`src/rtl/fetchq_pkg.sv`:
```
// Shared definitions for the fetch queue: default widths/depth and the
// {pc, instr} entry layout used by decode-facing consumers.
package fetchq_pkg;

    localparam int FQ_ADDR_W  = 32;
    localparam int FQ_INSTR_W = 32;
    localparam int FQ_DEPTH   = 4;

    // One buffered fetch: the PC and the instruction word read from it.
    typedef struct packed {
        logic [FQ_ADDR_W-1:0]  pc;
        logic [FQ_INSTR_W-1:0] instr;
    } fetch_entry_t;

endpackage

```
`src/rtl/fetchq_ring.sv`:
```
// Ring storage for the fetch queue: DEPTH entries, one write port addressed by
// wr_ptr and one asynchronous read port addressed by rd_ptr. Entries carry
// data only, so the array has no reset; validity is tracked by the owner.
module fetchq_ring #(
    parameter int DEPTH   = 4,
    parameter int ENTRY_W = 64,
    localparam int PTR_W  = $clog2(DEPTH)
) (
    input  logic               clk,
    input  logic               wr_en,
    input  logic [PTR_W-1:0]   wr_ptr,
    input  logic [ENTRY_W-1:0] wr_data,
    input  logic [PTR_W-1:0]   rd_ptr,
    output logic [ENTRY_W-1:0] rd_data
);

    logic [ENTRY_W-1:0] mem [DEPTH];

    // Capture a returning fetch into the slot at the write pointer.
    always_ff @(posedge clk) begin
        if (wr_en) begin
            mem[wr_ptr] <= wr_data;
        end
    end

    assign rd_data = mem[rd_ptr];

endmodule

```
`src/rtl/fetch_queue.sv`:
```
// Fetch queue: issues 1-cycle-latency instruction-memory reads for accepted
// PCs and buffers {pc, instr} pairs for decode in a small ring.
//
// Handshakes: a transfer happens on a rising edge where valid and ready are
// both high. pc_ready does not depend on pc_valid; dec_valid does not depend
// on dec_ready. The PC source must hold pc_in while pc_ready is low.
//
// Optional feature: define FETCHQ_STATS_EN to add the stall_cycles output,
// a saturating count of cycles with pc_valid && !pc_ready.
module fetch_queue
    import fetchq_pkg::*;
#(
    parameter int ADDR_W  = FQ_ADDR_W,
    parameter int INSTR_W = FQ_INSTR_W,
    parameter int DEPTH   = FQ_DEPTH
) (
    input  logic               clk,
    input  logic               reset,
    input  logic [ADDR_W-1:0]  pc_in,
    input  logic               pc_valid,
    output logic               pc_ready,
    output logic               imem_req,
    output logic [ADDR_W-1:0]  imem_addr,
    input  logic [INSTR_W-1:0] imem_rdata,
    output logic               dec_valid,
    input  logic               dec_ready,
    output logic [INSTR_W-1:0] dec_instr,
    output logic [ADDR_W-1:0]  dec_pc,
    input  logic               flush
`ifdef FETCHQ_STATS_EN
    ,
    output logic [31:0]        stall_cycles
`endif
);

    localparam int PTR_W   = $clog2(DEPTH);
    localparam int CNT_W   = $clog2(DEPTH + 1);
    localparam int ENTRY_W = ADDR_W + INSTR_W;

    logic [PTR_W-1:0]   wr_ptr;
    logic [PTR_W-1:0]   rd_ptr;
    logic [CNT_W-1:0]   count;
    logic               inflight;
    logic [ADDR_W-1:0]  pend_pc;
    logic [CNT_W:0]     occupancy;
    logic               issue;
    logic               wr_en;
    logic               pop;
    logic [ENTRY_W-1:0] head_entry;
    logic [ENTRY_W-1:0] last_entry;

    // An in-flight read already owns a slot, so it counts toward occupancy.
    assign occupancy = {1'b0, count} + {{CNT_W{1'b0}}, inflight};
    assign pc_ready  = !reset && !flush && (occupancy < (CNT_W + 1)'(DEPTH));
    assign issue     = pc_valid && pc_ready;
    assign imem_req  = issue;
    assign imem_addr = issue ? pc_in : '0;

    // A response arriving in a flush cycle belongs to the discarded path.
    assign wr_en     = inflight && !flush;
    assign dec_valid = (count != '0);
    assign pop       = dec_valid && dec_ready;

    fetchq_ring #(
        .DEPTH   (DEPTH),
        .ENTRY_W (ENTRY_W)
    ) u_ring (
        .clk     (clk),
        .wr_en   (wr_en),
        .wr_ptr  (wr_ptr),
        .wr_data ({pend_pc, imem_rdata}),
        .rd_ptr  (rd_ptr),
        .rd_data (head_entry)
    );

    // Pointer, count and in-flight bookkeeping; flush wipes the queue.
    always_ff @(posedge clk or posedge reset) begin
        if (reset) begin
            wr_ptr   <= '0;
            rd_ptr   <= '0;
            count    <= '0;
            inflight <= 1'b0;
            pend_pc  <= '0;
        end else if (flush) begin
            wr_ptr   <= '0;
            rd_ptr   <= '0;
            count    <= '0;
            inflight <= 1'b0;
        end else begin
            inflight <= issue;
            if (issue) begin
                pend_pc <= pc_in;
            end
            if (wr_en) begin
                wr_ptr <= wr_ptr + PTR_W'(1);
            end
            if (pop) begin
                rd_ptr <= rd_ptr + PTR_W'(1);
            end
            case ({wr_en, pop})
                2'b10:   count <= count + CNT_W'(1);
                2'b01:   count <= count - CNT_W'(1);
                default: count <= count;
            endcase
        end
    end

    // Remember the last head shown so decode-facing outputs hold when empty.
    always_ff @(posedge clk or posedge reset) begin
        if (reset) begin
            last_entry <= '0;
        end else if (dec_valid) begin
            last_entry <= head_entry;
        end
    end

    assign {dec_pc, dec_instr} = dec_valid ? head_entry : last_entry;

`ifdef FETCHQ_STATS_EN
    // Count PC stall cycles; survives flush and saturates instead of wrapping.
    always_ff @(posedge clk or posedge reset) begin
        if (reset) begin
            stall_cycles <= '0;
        end else if (pc_valid && !pc_ready && (stall_cycles != 32'hFFFF_FFFF)) begin
            stall_cycles <= stall_cycles + 32'd1;
        end
    end
`endif

endmodule

```
`config.mk`:
```
export PLATFORM = asap7
export DESIGN_NAME = fetch_queue
export DESIGN_NICKNAME = d
export VERILOG_FILES = /design/src/rtl/fetchq_pkg.sv /design/src/rtl/fetchq_ring.sv /design/src/rtl/fetch_queue.sv
export SDC_FILE = /design/constraint.sdc
export NUM_CORES = 1
export LEC_CHECK = 0
export ABC_CLOCK_PERIOD_IN_PS = 1570
export BUFFER_PORTS_ARGS = -buffer_cell BUFx2_ASAP7_75t_R
export CAP_MARGIN = 20
export CORE_AREA = 1 1 26 32.4
export CORNER = WC
export DETAILED_ROUTE_END_ITERATION = 16
export DIE_AREA = 0 0 27 33.4
export SYNTH_ARGS = -nofsm -noshare
export SYNTH_HDL_FRONTEND = slang
export SYNTH_SLANG_ARGS = --single-unit
```
`constraint.sdc`:
```
# times in ps, capacitances in fF
create_clock -name clk -period 1570 [get_ports clk]
set_input_delay 78.5 -clock clk [delete_from_list [all_inputs] [get_ports clk]]
set_output_delay 78.5 -clock clk [all_outputs]
set_load 5 [all_outputs]
```
[After elaboration in Yosys (flattened, before gate mapping)]
Memories as Yosys holds them, arrays and structs flattened.
Cells that the tools add are included.
Word-level totals
  register bits: 104
  RAM bits: 256
  input bits: 69
  logic and storage cells: 39
  memories: 1
Memory list
  u_ring.mem: words 4, bits a word 64, rd ports 1, clocked after memory_dff 0, wr ports 1, line fetchq_ring.sv:17  | logic [ENTRY_W-1:0] mem [DEPTH];
Operators by class
  add/subtract/negate cells: 5
  magnitude comparators: 1
  equality and inequality tests: 2
  mux-type cells: 11
  bitwise operators: 1
  reductions and logical operators: 12
Operators by type and width (count)
  2-to-1 mux 64 bit: 1
  2-to-1 mux 32 bit: 1
  2-to-1 mux 2 bit: 4
  one-hot mux 3 bit (2 select lines): 1
  nonzero test 3 bit: 2
  logical AND 1 bit: 5
  adder 2 x 1 -> 2 bit, second input constant: 2
  adder 3 x 1 -> 4 bit: 1
  less-than comparator 4 x 3 -> 1 bit, second input constant: 1
  nonzero test 2 bit: 2
  adder 3 x 1 -> 3 bit, second input constant: 1
  2-to-1 mux 1 bit: 3
  2-to-1 mux 3 bit: 1
  subtractor 3 x 1 -> 3 bit, second input constant: 1
  equality test 2 x 1 -> 1 bit, second input constant: 1
  equality test 2 bit, second input constant: 1
  zero test 1 bit: 2
  AND reduction 2 bit: 1
  NOT 1 bit: 1

[Logic depth before layout (Yosys ltp)]
Gate-level depths: netlist (run 1).
  depth after elaboration: 5
  gate-level depth with buffers: 9

[By module]
From an unflattened synthesis (run 1), not the netlist that was laid out.
Second synthesis, totals
  cell total of the unflattened synthesis: 1854
  area, all modules: 242.655 µm²
Modules (own cells, without submodules)
  fetchq_ring: instances 1, cells each 1420, area each 174.975 µm², sequential area each 74.650 µm²
  fetch_queue: instances 1, cells each 434, area each 67.680 µm², sequential area each 39.424 µm²

[Worst setup path after synthesis (run 1)]
OpenSTA, ideal clock, no wires.
  kind: flip-flop to flip-flop
  start: reg count[0]
  end: reg count[2]
  arrival: 441.3 ps
  data required time: 1532.1 ps
  path slack: 1090.7 ps
  stages on the path, launching flop included: 10
  buffers on the path: 0
  clock period less this slack: 479.3 ps
  cell sequence: DFFASRHQNx1 -> AND3x1 -> INVx1 -> NAND2x1 -> NOR2x1 -> FAx1 -> INVx1 -> OA211x2 -> OR3x1 -> AOI21x1
On the way
  longest elaborated chain between the ends: 5
  elaborated cells between the ends (all ways): 9
  those cells by class: 2 x add/sub; 2 x eq/ne; 2 x mux; 3 x reduce/logical
Ends and longest elaborated chain
  start: declaration: line fetch_queue.sv:42  | logic [CNT_W-1:0] count;
  start signal: assignment: line fetch_queue.sv:101  | 2'b10: count <= count + CNT_W'(1);
  start signal: assignment: line fetch_queue.sv:102  | 2'b01: count <= count - CNT_W'(1);
  start signal: assignment: line fetch_queue.sv:103  | default: count <= count;
  branches (longest 5 deep; another with subtractor 3 x 1 -> 3 bit)
Parallel ways; which one is timed is not known.
A chain may end at the register's enable or synchronous reset.

[Final worst setup path (run 1)]
  start: reg rd_ptr[1]
  end: out dec_instr[8]
On the way
  longest elaborated chain between the ends: 2
Ends and longest elaborated chain
  start: declaration: line fetch_queue.sv:41  | logic [PTR_W-1:0] rd_ptr;
  start signal: assignment: line fetch_queue.sv:98  | rd_ptr <= rd_ptr + PTR_W'(1);
  memory read (4 x 64 bit)
  2-to-1 mux 64 bit
  end: declaration: line fetch_queue.sv:27  | output logic [INSTR_W-1:0] dec_instr,
Every way passes these cells.

==> flow_summary.yaml, run 1 <==
floorplanning:
  num_io_pins: 168
  die_y_um: 33.4
  die_width_um: 27
  start_util_pct: 29.7
  die_area_um2: 902
  core_area_um2: 781
  rows: 116
synth:
  synth-seq-cells: 360
  synth.cell_area_um2: 232
  yosys-top-cells-area: "DFFHQNx1 (32%), DFFASRHQNx1 (17%), NAND2x1 (8.6%)"
  synth_cell_type_count: 25
  avgSynthCellArea_um2: 0.134
  syn_inst: 1731
  ys_warn_count: 1
  synth_seq_area_share_pct: 49.2
  synth_area_leader_cell: "DFFHQNx1"
  netlist.area_leader.share_pct: 32.2
placed_design:
  globalplace.congestion: 0.547
  io_buffers: 167
  place_hpwl_um: 3300
  placed_cell_area_um2: 248
pwr:
  combPwrFrac_pct: 44.2
  p_leak_nw: 3120
  power_density_nw_per_um2: 3520
  clock_power_share_pct: 17.3
  intPower_w: 0.000581
  power.switching_w: 0.000342
  p_seq_share_pct: 38.5
  p_sw_share_pct: 36.9
  ir_drop_v: 0.00110
timing:
  fin_tns_setup_ps: 0
  slew_headroom_pct: 8.69
  worst_pin_slew_ps: 292
  finClkSkew_ps: 13.8
  max_freq_mhz: 1070
  period_share_pct: 59.7
  setup_viol: 0
  rsz0062_at_grt: "no"
  drv_slew: 0
  layout_min_cycle_time_ps: 937
  final-hold-violation-count: 0
clock_tree:
  clockBufferDepth: 3
  clkLatencyLatePin_ps: 132
  clk_transition_reported_paths_ps: 24
  h-tree-depth: 1
  clock-sinks: 360
  cts_buffers: 22
  clock-root-buffer: "BUFx8"
  cts_tree: "done"
  postCtsSetupBuffers: 0
finish:
  nets: 2072
  layout-drive-gt1-share_pct: 36.7
  n_antenna_cell: 0
  fin_area_um2: 263
  syn2layout_area_growth_pct: 13.3
global_route:
  grt_max_degree: 97
  overflow: 0
  grt_pass1_vias: 14600
  grt_pass1_wl_um: 7960
  grt_use_total_pct: 6.85
setup_path:
  crit_fanout: 64
  cp-start-kind: "flip-flop"
  cp_data_arrival_time_ps: 858
  cp-end-kind: "primary output"
  critical_path_class: "flip-flop to primary output"
  required_ps: 1492
run_status:
  status: "completed"
route:
  vias: 15600
  wl_per_cell_um: 2.34
  drc_errors: 0
  firstDrtPassIters: 5
  wl_um: 5270
  drtIter0Drc: 238
  ant_nets: 0
  viasPerCell: 6.93
worst_hold_path:
  hp-class: "input port to flip-flop"
run:
  max_cap_violations: 0
==> through the flow <==
stage	hold WS, ps	total power, W	std cells	worst slack (ps)	util (%)
6_report	6.66	0.000926	2250	633	33.7
5_1_grt	0.196	0.000961	2250	580	33.7
4_1_cts	0.0471	0.000930	2239	616	33.5
3_5_place_dp	79.1	0.000770	2127	761	31.7
3_3_place_gp	78.2	0.000767	2127	773	31.7
2_1_floorplan	76.7	0.000685	1834	1003	-
==> synth_stat cells (all sizes together) <==
cell type,n
OR3,69
AND3,39
OA21,161
OR2,1
AO21,131
TIEHI,1
OR5,1
FA,1
DFFASRHQN,104
INV,206
XNOR2,2
AOI21,66
NOR3,1
AND2,130
OA211,129
OAI21,1
BUF,129
DFFHQN,256
AND4,1
NAND2,227
XOR2,1
NOR2,69
OR4,5
==> critical path, stage by stage, from the launching register on <==
cell and delay, ps:
DFFASRHQNx1 166, BUFx3 137, INVx3 153, OA211x2 116, OR3x1 52, OA21x2 32
BUFx2 43
==> layout make-up <==
type | instances | area, um2
flip-flops and latches | 360 | 114
repair buffers | 273 | 20.7
multi-input cells | 1035 | 99.1
fillers | 3653 | 518
inverters | 206 | 9.13
tie cells | 104 | 4.55
clock buffers | 30 | 7.76
well taps | 232 | 6.77
clock inverters | 10 | 0.875
==> sequential cells by signal, indices dropped and copies added (netlist names) <==
name,count
wr_ptr,2
count,3
inflight,1
pend_pc,32
u_ring.mem,256
last_entry,64
rd_ptr,2
==> final timing paths <==
path	slack (ps)	endpoint	depth (start not counted)	start
worst max-delay path	633	dec_instr[8]	6	rd_ptr[1]
worst max register to register	869	last_entry[8]	5	rd_ptr[1]
min in group asynchronous	30	count[0]	4	reset
worst min-delay path	7	pend_pc[15]	3	pc_in[15]
max in group asynchronous	1334	last_entry[49]	5	reset
worst min register to register	79	u_ring.mem[2][59]	1	u_ring.mem[2][59]
==> cell usage in the layout, fill, tap and decap left out, types with 2 or more instances in the layout <==
cell | netlist | routed
BUFx2 | 122 | 261
DFFHQNx1 | 256 | 256
NAND2x1 | 227 | 227
INVx1 | 206 | 203
OA21x2 | 161 | 161
AO21x1 | 131 | 131
AND2x2 | 130 | 130
OA211x2 | 129 | 129
DFFASRHQNx1 | 104 | 104
TIEHIx1 | 1 | 104
OR3x1 | 69 | 69
NOR2x1 | 69 | 69
AOI21x1 | 66 | 66
AND3x1 | 39 | 39
BUFx16f | 0 | 20
INVx3 | 0 | 7
OR4x1 | 5 | 5
BUFx3 | 3 | 5
BUFx4f | 0 | 4
BUFx5 | 0 | 4
BUFx8 | 0 | 3
BUFx6f | 4 | 3
INVx4 | 0 | 2
XNOR2x2 | 2 | 2
INVx6 | 0 | 2
BUFx10 | 0 | 2
INVx5 | 0 | 2
==> kinds of logic after synthesis <==
logic type / Yosys count / synth area share [%]
adder cells (fa/ha/maj): 1 / 0.0880
AO/OA/AOI/OAI: 488 / 21.9
flip-flops: 360 / 49.2
AND/OR/NAND/NOR: 543 / 20.6
buffers and inverters: 335 / 8.08
other: 1 / 0.0189
XOR/XNOR: 3 / 0.207
==> power by group through the flow <==
stage               Sequential (W)  Clock [W]  Combinational (W)
floorplan                 0.000357          0           0.000328
global placement          0.000363          0           0.000404
detailed placement        0.000364          0           0.000406
CTS                       0.000357   0.000163           0.000410
global route              0.000361   0.000169           0.000431
finish                    0.000357   0.000160           0.000409
==> routing by layer <==
metal / up-vias / global-route usage, % / wire length, um / share of wire [%]
M3: 658 / 14.8 / 2690 / 51
M7: - / 0 / 0 / 0
M5: 0 / 1.15 / 103 / 2.0
M4: 115 / 1.33 / 328 / 6.2
M6: 0 / 0 / 0 / 0
M2: 8762 / 15.8 / 2150 / 41
M1: 6048 / - / - / -
==> what timing repair did <==
action	CTS	global route
resized for setup	0	0
hold buffers	72	9
hold endpoints to repair	159	9
Note: power is estimated with default switching activity, not from simulation.
==> inputs of run 2 (changes only) <==
- ABC_AREA: not set -> 1
- ABC_CLOCK_PERIOD_IN_PS: 1570 -> 790
- CORE_AREA: 1 1 26 32.4 -> 1 1 25.8 32.1
- DIE_AREA: 0 0 27 33.4 -> 0 0 26.8 33.1
- clock period: 1570 -> 790 ps (I/O delays scaled with it)
==> run 2 against run 1 <==
  * Clock-buffer cell count shrank 1
  * Clock power grew 92%
  * Hold slack lost 2.8 ps
  * Sequential power grew 99%
  * Register-to-register slack lost 660 ps
  * Sequential share of layout area shrank 0.92 points
  * First-iteration DRC count grew 34%
==> flow_summary.yaml, run 2 <==
pwr:
  p_sw_share_pct: 37.7
  p_leak_nw: 3040
  power.switching_w: 0.000700
  intPower_w: 0.00115
  ir_drop_v: 0.00252
  power_density_nw_per_um2: 6910
  clock_power_share_pct: 16.6
  p_seq_share_pct: 38.2
  power_w: 0.00186
  combPwrFrac_pct: 45.2
timing:
  worst_pin_slew_ps: 235
  finClkSkew_ps: 15.4
  setup_viol: 0
  period_share_pct: 90.1
  setup_slack_ps: 78.0
  rsz0062_at_grt: "no"
  max_freq_mhz: 1400
  slew_headroom_pct: 26.7
  final-hold-violation-count: 0
  fin_tns_setup_ps: 0
  drv_slew: 0
  layout_min_cycle_time_ps: 712
run_status:
  status: "completed"
run:
  max_cap_violations: 0
finish:
  syn2layout_area_growth_pct: 18.2
  layout_common_cells: "AO21x1 (449), BUFx2 (425), NOR2x1 (284), DFFHQNx1 (256)"
  nets: 2111
  reg.largest.list: "u_ring.mem x256, last_entry x64, pend_pc x32"
  regMostFlops: "u_ring.mem"
  n_antenna_cell: 0
  multi_input_area_um2: 98.4
  layout-drive-gt1-share_pct: 30.6
  layout_commonest_cell: "AO21x1"
  largest_register_ffs: 256
  fill_cells: 3487
  ff_latch_area_um2: 114
setup_path:
  required_ps: 751
  cp_data_arrival_time_ps: 673
  cpPeakStageDelay_ps: 143
  slowest_stage: "BUFx3"
  cp-start-kind: "flip-flop"
  critical_path_class: "flip-flop to primary output"
  worst-path-buf-inv: 3
  cp_cell_sequence: "BUFx5 > BUFx3 > AO21x1 > OA21x2 > AOI22x1 > BUFx2"
  crit_fanout: 73
  crit_family: "buffers and inverters"
  cp.depth: 6
  ff2ff_path_depth: 8
  cp-end-kind: "primary output"
global_route:
  grt_pass1_wl_um: 7960
  grt_pass1_vias: 14900
  overflow: 0
  grt_use_total_pct: 6.82
  grt_max_degree: 75
route:
  wl_per_cell_um: 2.24
  firstDrtPassIters: 4
  wl_m3_um: 2540
  ant_nets: 0
  wl_m4_um: 330
  viasPerCell: 6.79
  drtIter0Drc: 319
  wl_m2_um: 2120
  wl_um: 5110
  vias: 15500
  topRoutingLayerUsed: "M5"
  drc_errors: 0
placed_design:
  dpl_worst_slack_ps: 207
  io_buffers: 167
  place_hpwl_um: 3020
  globalplace.congestion: 0.532
synth:
  ys.flop_type: "DFFHQNx1"
  syn_inst: 1599
  synthTopCellsByCount: "AO21x1 (449), NOR2x1 (284), DFFHQNx1 (256)"
  yosys-top-cells-area: "DFFHQNx1 (33%), DFFASRHQNx1 (17%), AO21x1 (17%)"
  netlist.area_leader.share_pct: 32.8
  synth.cell_area_um2: 227
  synth.most_common_cell: "AO21x1"
  ys_warn_count: 1
  synth-adder-area-share_pct: 0.0898
  synth_area_leader_cell: "DFFHQNx1"
  synthSimpleGateAreaFrac_pct: 15.0
  synth-compound-area-share_pct: 28.1
  synth-seq-cells: 360
  synth_seq_area_share_pct: 50.2
  synth_comb_area_leader: "compound AO/OA/AOI/OAI gates"
  async_flop_share_pct: 28.9
  synth_cell_type_count: 27
  avgSynthCellArea_um2: 0.142
  synth_xor_area_share_pct: 0.0705
worst_hold_path:
  holdPathStages: 3
  hp-class: "input port to flip-flop"
floorplanning:
  rows: 114
  num_io_pins: 168
  die_width_um: 26.8
  die_y_um: 33.1
  start_util_pct: 29.9
  core_area_um2: 761
  die_area_um2: 887
clock_tree:
  clockBufferDepth: 3
  cts_resized: 0
  holdBufCountCts: 246
  postCtsSetupBuffers: 0
  clock-sinks: 360
  cts_buffers: 21
  h-tree-depth: 1
  clock-root-buffer: "BUFx8"
  clk_transition_reported_paths_ps: 24
  clkLatencyLatePin_ps: 132
  cts_tree: "done"
## run 2: changes by cell type after synthesis, sizes merged, moves of 32 or more
| cell | previous run | this run |
|---|---|---|
| AND2 | 130 | 66 |
| AND3 | 39 | 7 |
| AO21 | 131 | 449 |
| AOI21 | 66 | 3 |
| AOI22 | 0 | 64 |
| INV | 206 | 82 |
| NAND2 | 227 | 4 |
| NOR2 | 69 | 292 |
| OA21 | 161 | 67 |
| OA211 | 129 | 0 |
| OAI21 | 1 | 69 |
| OR3 | 69 | 2 |
## run 2: metrics by stage
stage	utilization, %	hold WS, ps	cell area [um2]	cells
finish	35.3	3.85	269	2283
global route	35.3	3.79	269	2283
CTS	35.3	1.97	269	2283
floorplan	-	35.2	232	1702
global placement	31.9	75.8	243	2000
detailed placement	31.9	77.0	243	2000
## run 2: final timing paths
path / from / slack (ps) / endpoint
worst min-delay path: pc_valid / 4 / pend_pc[20]
worst max register to register: inflight / 206 / pend_pc[29]
worst min register to register: last_entry[11] / 79 / last_entry[11]
min in group asynchronous: reset / 35 / last_entry[53]
worst max-delay path: rd_ptr[0] / 78 / dec_pc[14]
max in group asynchronous: reset / 667 / pend_pc[22]
## run 2: area by class of cell
type	count	share of cell area, %
tie cells	104	1.69
flip-flops and latches	360	42.5
clock inverters	8	0.255
repair buffers	440	12.3
clock buffers	29	2.78
multi-input cells	1032	36.6
inverters	82	1.45
well taps	228	2.48
## run 2: power groups by stage
stage          logic [W]  registers, W  clock network (W)
3_3_place_gp    0.000817      0.000721                  0
6_report        0.000839      0.000709           0.000308
4_1_cts         0.000850      0.000710           0.000314
2_1_floorplan   0.000657      0.000714                  0
5_1_grt         0.000886      0.000716           0.000327
3_5_place_dp    0.000821      0.000723                  0
## run 2: worst reg2reg max path: cells and delay by family, from the launching register on
family / cells / stage delay, ps
AND/OR/NAND/NOR: 3 / 210
flip-flops: 1 / 120
AO/OA/AOI/OAI: 1 / 21
buffers and inverters: 4 / 216
## run 2: cell families after synthesis
logic type,count (synthesis)
and+or+nand+nor,378
adders and majority gates,1
xor gates and xnor gates,1
DFF,360
buffers and inverters,206
AOI/OAI and AO/OA,652
other,1
## run 2: routing by layer
layer	vias to the layer above	GRT usage [%]
M3	640	14.5
M2	8639	16.0
M5	0	1.29
M7	-	0
M4	109	1.23
M1	6112	-
M6	0	0
==> inputs of run 3 (changes only) <==
==> constraint.sdc (replaced) <==
# times in ps, capacitances in fF
create_clock -name clk -period 790 [get_ports clk]
set_input_delay 158 -clock clk [delete_from_list [all_inputs] [get_ports clk]]
set_output_delay 158 -clock clk [all_outputs]
set_load 5 [all_outputs]
==> run 3 against run 2 <==
  * Clock skew fell by 1.3 ps
  * Largest cell class unchanged
  * Global-route usage is 0.20 points lower
  * Die area did not move
  * Critical endpoint is now dec_pc[19]
  * Combinational power decreased by 2.5%
  * First-iteration DRC count down 13%
  * Sequential power about the same
  * Non-clock buffer count decreased by 243
  * Hold slack improved by 28 ps
==> flow_summary.yaml, run 3 (synthesis results as in run 2) <==
placed_design:
  place_hpwl_um: 3050
  io_buffers: 167
  placed_cells: 2003
  globalplace.congestion: 0.538
run:
  max_cap_violations: 0
floorplanning:
  die_y_um: 33.1
  die_area_um2: 887
  rows: 114
  die_width_um: 26.8
  start_util_pct: 29.9
  core_area_um2: 761
  num_io_pins: 168
setup_path:
  required_ps: 632
  cp-start-kind: "flip-flop"
  cp-end-kind: "primary output"
  cp_data_arrival_time_ps: 600
  crit_fanout: 30
  critical_path_class: "flip-flop to primary output"
finish:
  syn2layout_area_growth_pct: 11.4
  fill_cells: 3392
  reg.largest.list: "u_ring.mem x256, last_entry x64, pend_pc x32"
  multi_input_area_um2: 98.4
  post-route-util_pct: 33.3
  nets: 1869
  layout_common_cells: "AO21x1 (449), NOR2x1 (284), DFFHQNx1 (256), BUFx2 (175)"
  layout_commonest_cell: "AO21x1"
  n_antenna_cell: 0
  layout-drive-gt1-share_pct: 21.4
  regMostFlops: "u_ring.mem"
  ff_latch_area_um2: 114
  finalNonFillerCells: 2043
  largest_register_ffs: 256
timing:
  period_share_pct: 95.9
  finClkSkew_ps: 14.1
  slew_headroom_pct: 16.6
  drv_slew: 0
  final-hold-violation-count: 0
  holdWs_ps: 32.3
  fin_tns_setup_ps: 0
  worst_pin_slew_ps: 267
  setup_viol: 0
  rsz0062_at_grt: "no"
  layout_min_cycle_time_ps: 758
  max_freq_mhz: 1320
clock_tree:
  clock-root-buffer: "BUFx8"
  clk_transition_reported_paths_ps: 24
  clockBufferDepth: 3
  cts_tree: "done"
  clkLatencyLatePin_ps: 134
  postCtsSetupBuffers: 0
  clock-sinks: 360
  h-tree-depth: 1
  cts_buffers: 22
route:
  drtIter0Drc: 276
  viasPerCell: 7.02
  drc_errors: 0
  ant_nets: 0
  firstDrtPassIters: 4
  vias: 14300
  wl_um: 4990
  wl_per_cell_um: 2.44
run_status:
  status: "completed"
global_route:
  busiest_layer: "M2"
  grt_pass1_wl_um: 7610
  grt_max_degree: 93
  m2_usage_pct: 15.6
  use_m3_pct: 13.7
  m4_usage_pct: 1.27
  grt_use_total_pct: 6.63
  overflow: 0
  grt_pass1_vias: 13400
pwr:
  ir_drop_v: 0.00221
  p_leak_nw: 2830
  power_w: 0.00187
  power_density_nw_per_um2: 7390
worst_hold_path:
  hp-class: "input port to async pin"
[run 3: cell count changes in the layout (fill, tap and decap cells not counted), moves of 2 or more]
cell          previous run  this run
BUFx2                  425       175
BUFx4f                   0         2
BUFx16f                 18        20
INVx5                    4         2
CKINVDCx5p33             0         2
INVx3                    4         2
BUFx10                   3         5
BUFx6f                   5         7
BUFx3                    3         7
[run 3: final timing paths]
path                                startpoint                to  slack, ps  cells after the start
worst max-delay path                  count[2]        dec_pc[19]         32                      5
worst min-delay path                     reset     last_entry[2]         32                      2
worst max register to register        inflight  u_ring.mem[1][4]        276                      5
worst min register to register  last_entry[20]    last_entry[20]         79                      1
max in group asynchronous                reset    last_entry[36]        520                      4
min in group clk                     pc_in[11]       pend_pc[11]         55                      3
[run 3: per-stage QoR]
| step | setup WS [ps] | instance area (um2) |
|---|---|---|
| 2_1_floorplan | 32.8 | 232 |
| 5_1_grt | 2.17 | 253 |
| 4_1_cts | 8.38 | 253 |
| 6_report | 32.0 | 253 |
| 3_3_place_gp | 110 | 243 |
| 3_5_place_dp | 109 | 243 |
[run 3: repair_timing]
item                                   4_1_cts  5_1_grt
setup endpoints to repair                    0       63
endpoints found under the hold margin        0        0
resized for setup                            0        3
hold buffers                                 0        0
[run 3: cell type report]
| type | count | share of cell area [%] |
|---|---|---|
| clock buffers | 34 | 3.56 |
| well taps | 228 | 2.63 |
| repair buffers | 197 | 6.09 |
| tie cells | 104 | 1.80 |
| inverters | 82 | 1.54 |
| multi-input cells | 1032 | 38.9 |
| clock inverters | 6 | 0.489 |
| flip-flops and latches | 360 | 45.1 |
[run 3: per-layer routing]
metal / vias to the layer above / wire (um)
M2: 7944 / 2040
M6: 0 / 0
M4: 131 / 356
M7: - / 0
M1: 5630 / -
M5: 0 / 150
M3: 641 / 2440
[run 3: worst max-delay path, stage by stage (launching register included)]
cell and delay, ps:
DFFASRHQNx1 126, NAND3x1 74, INVx6 69, BUFx4f 80, AOI22x1 48, BUFx2 55
[run 3: power breakdown]
group	internal (W)	switching, W	total, W
logic	0.000338	0.000479	0.000818
clock network	0.000191	0.000153	0.000344
registers	0.000638	0.0000697	0.000709
total	0.00117	0.000702	0.00187
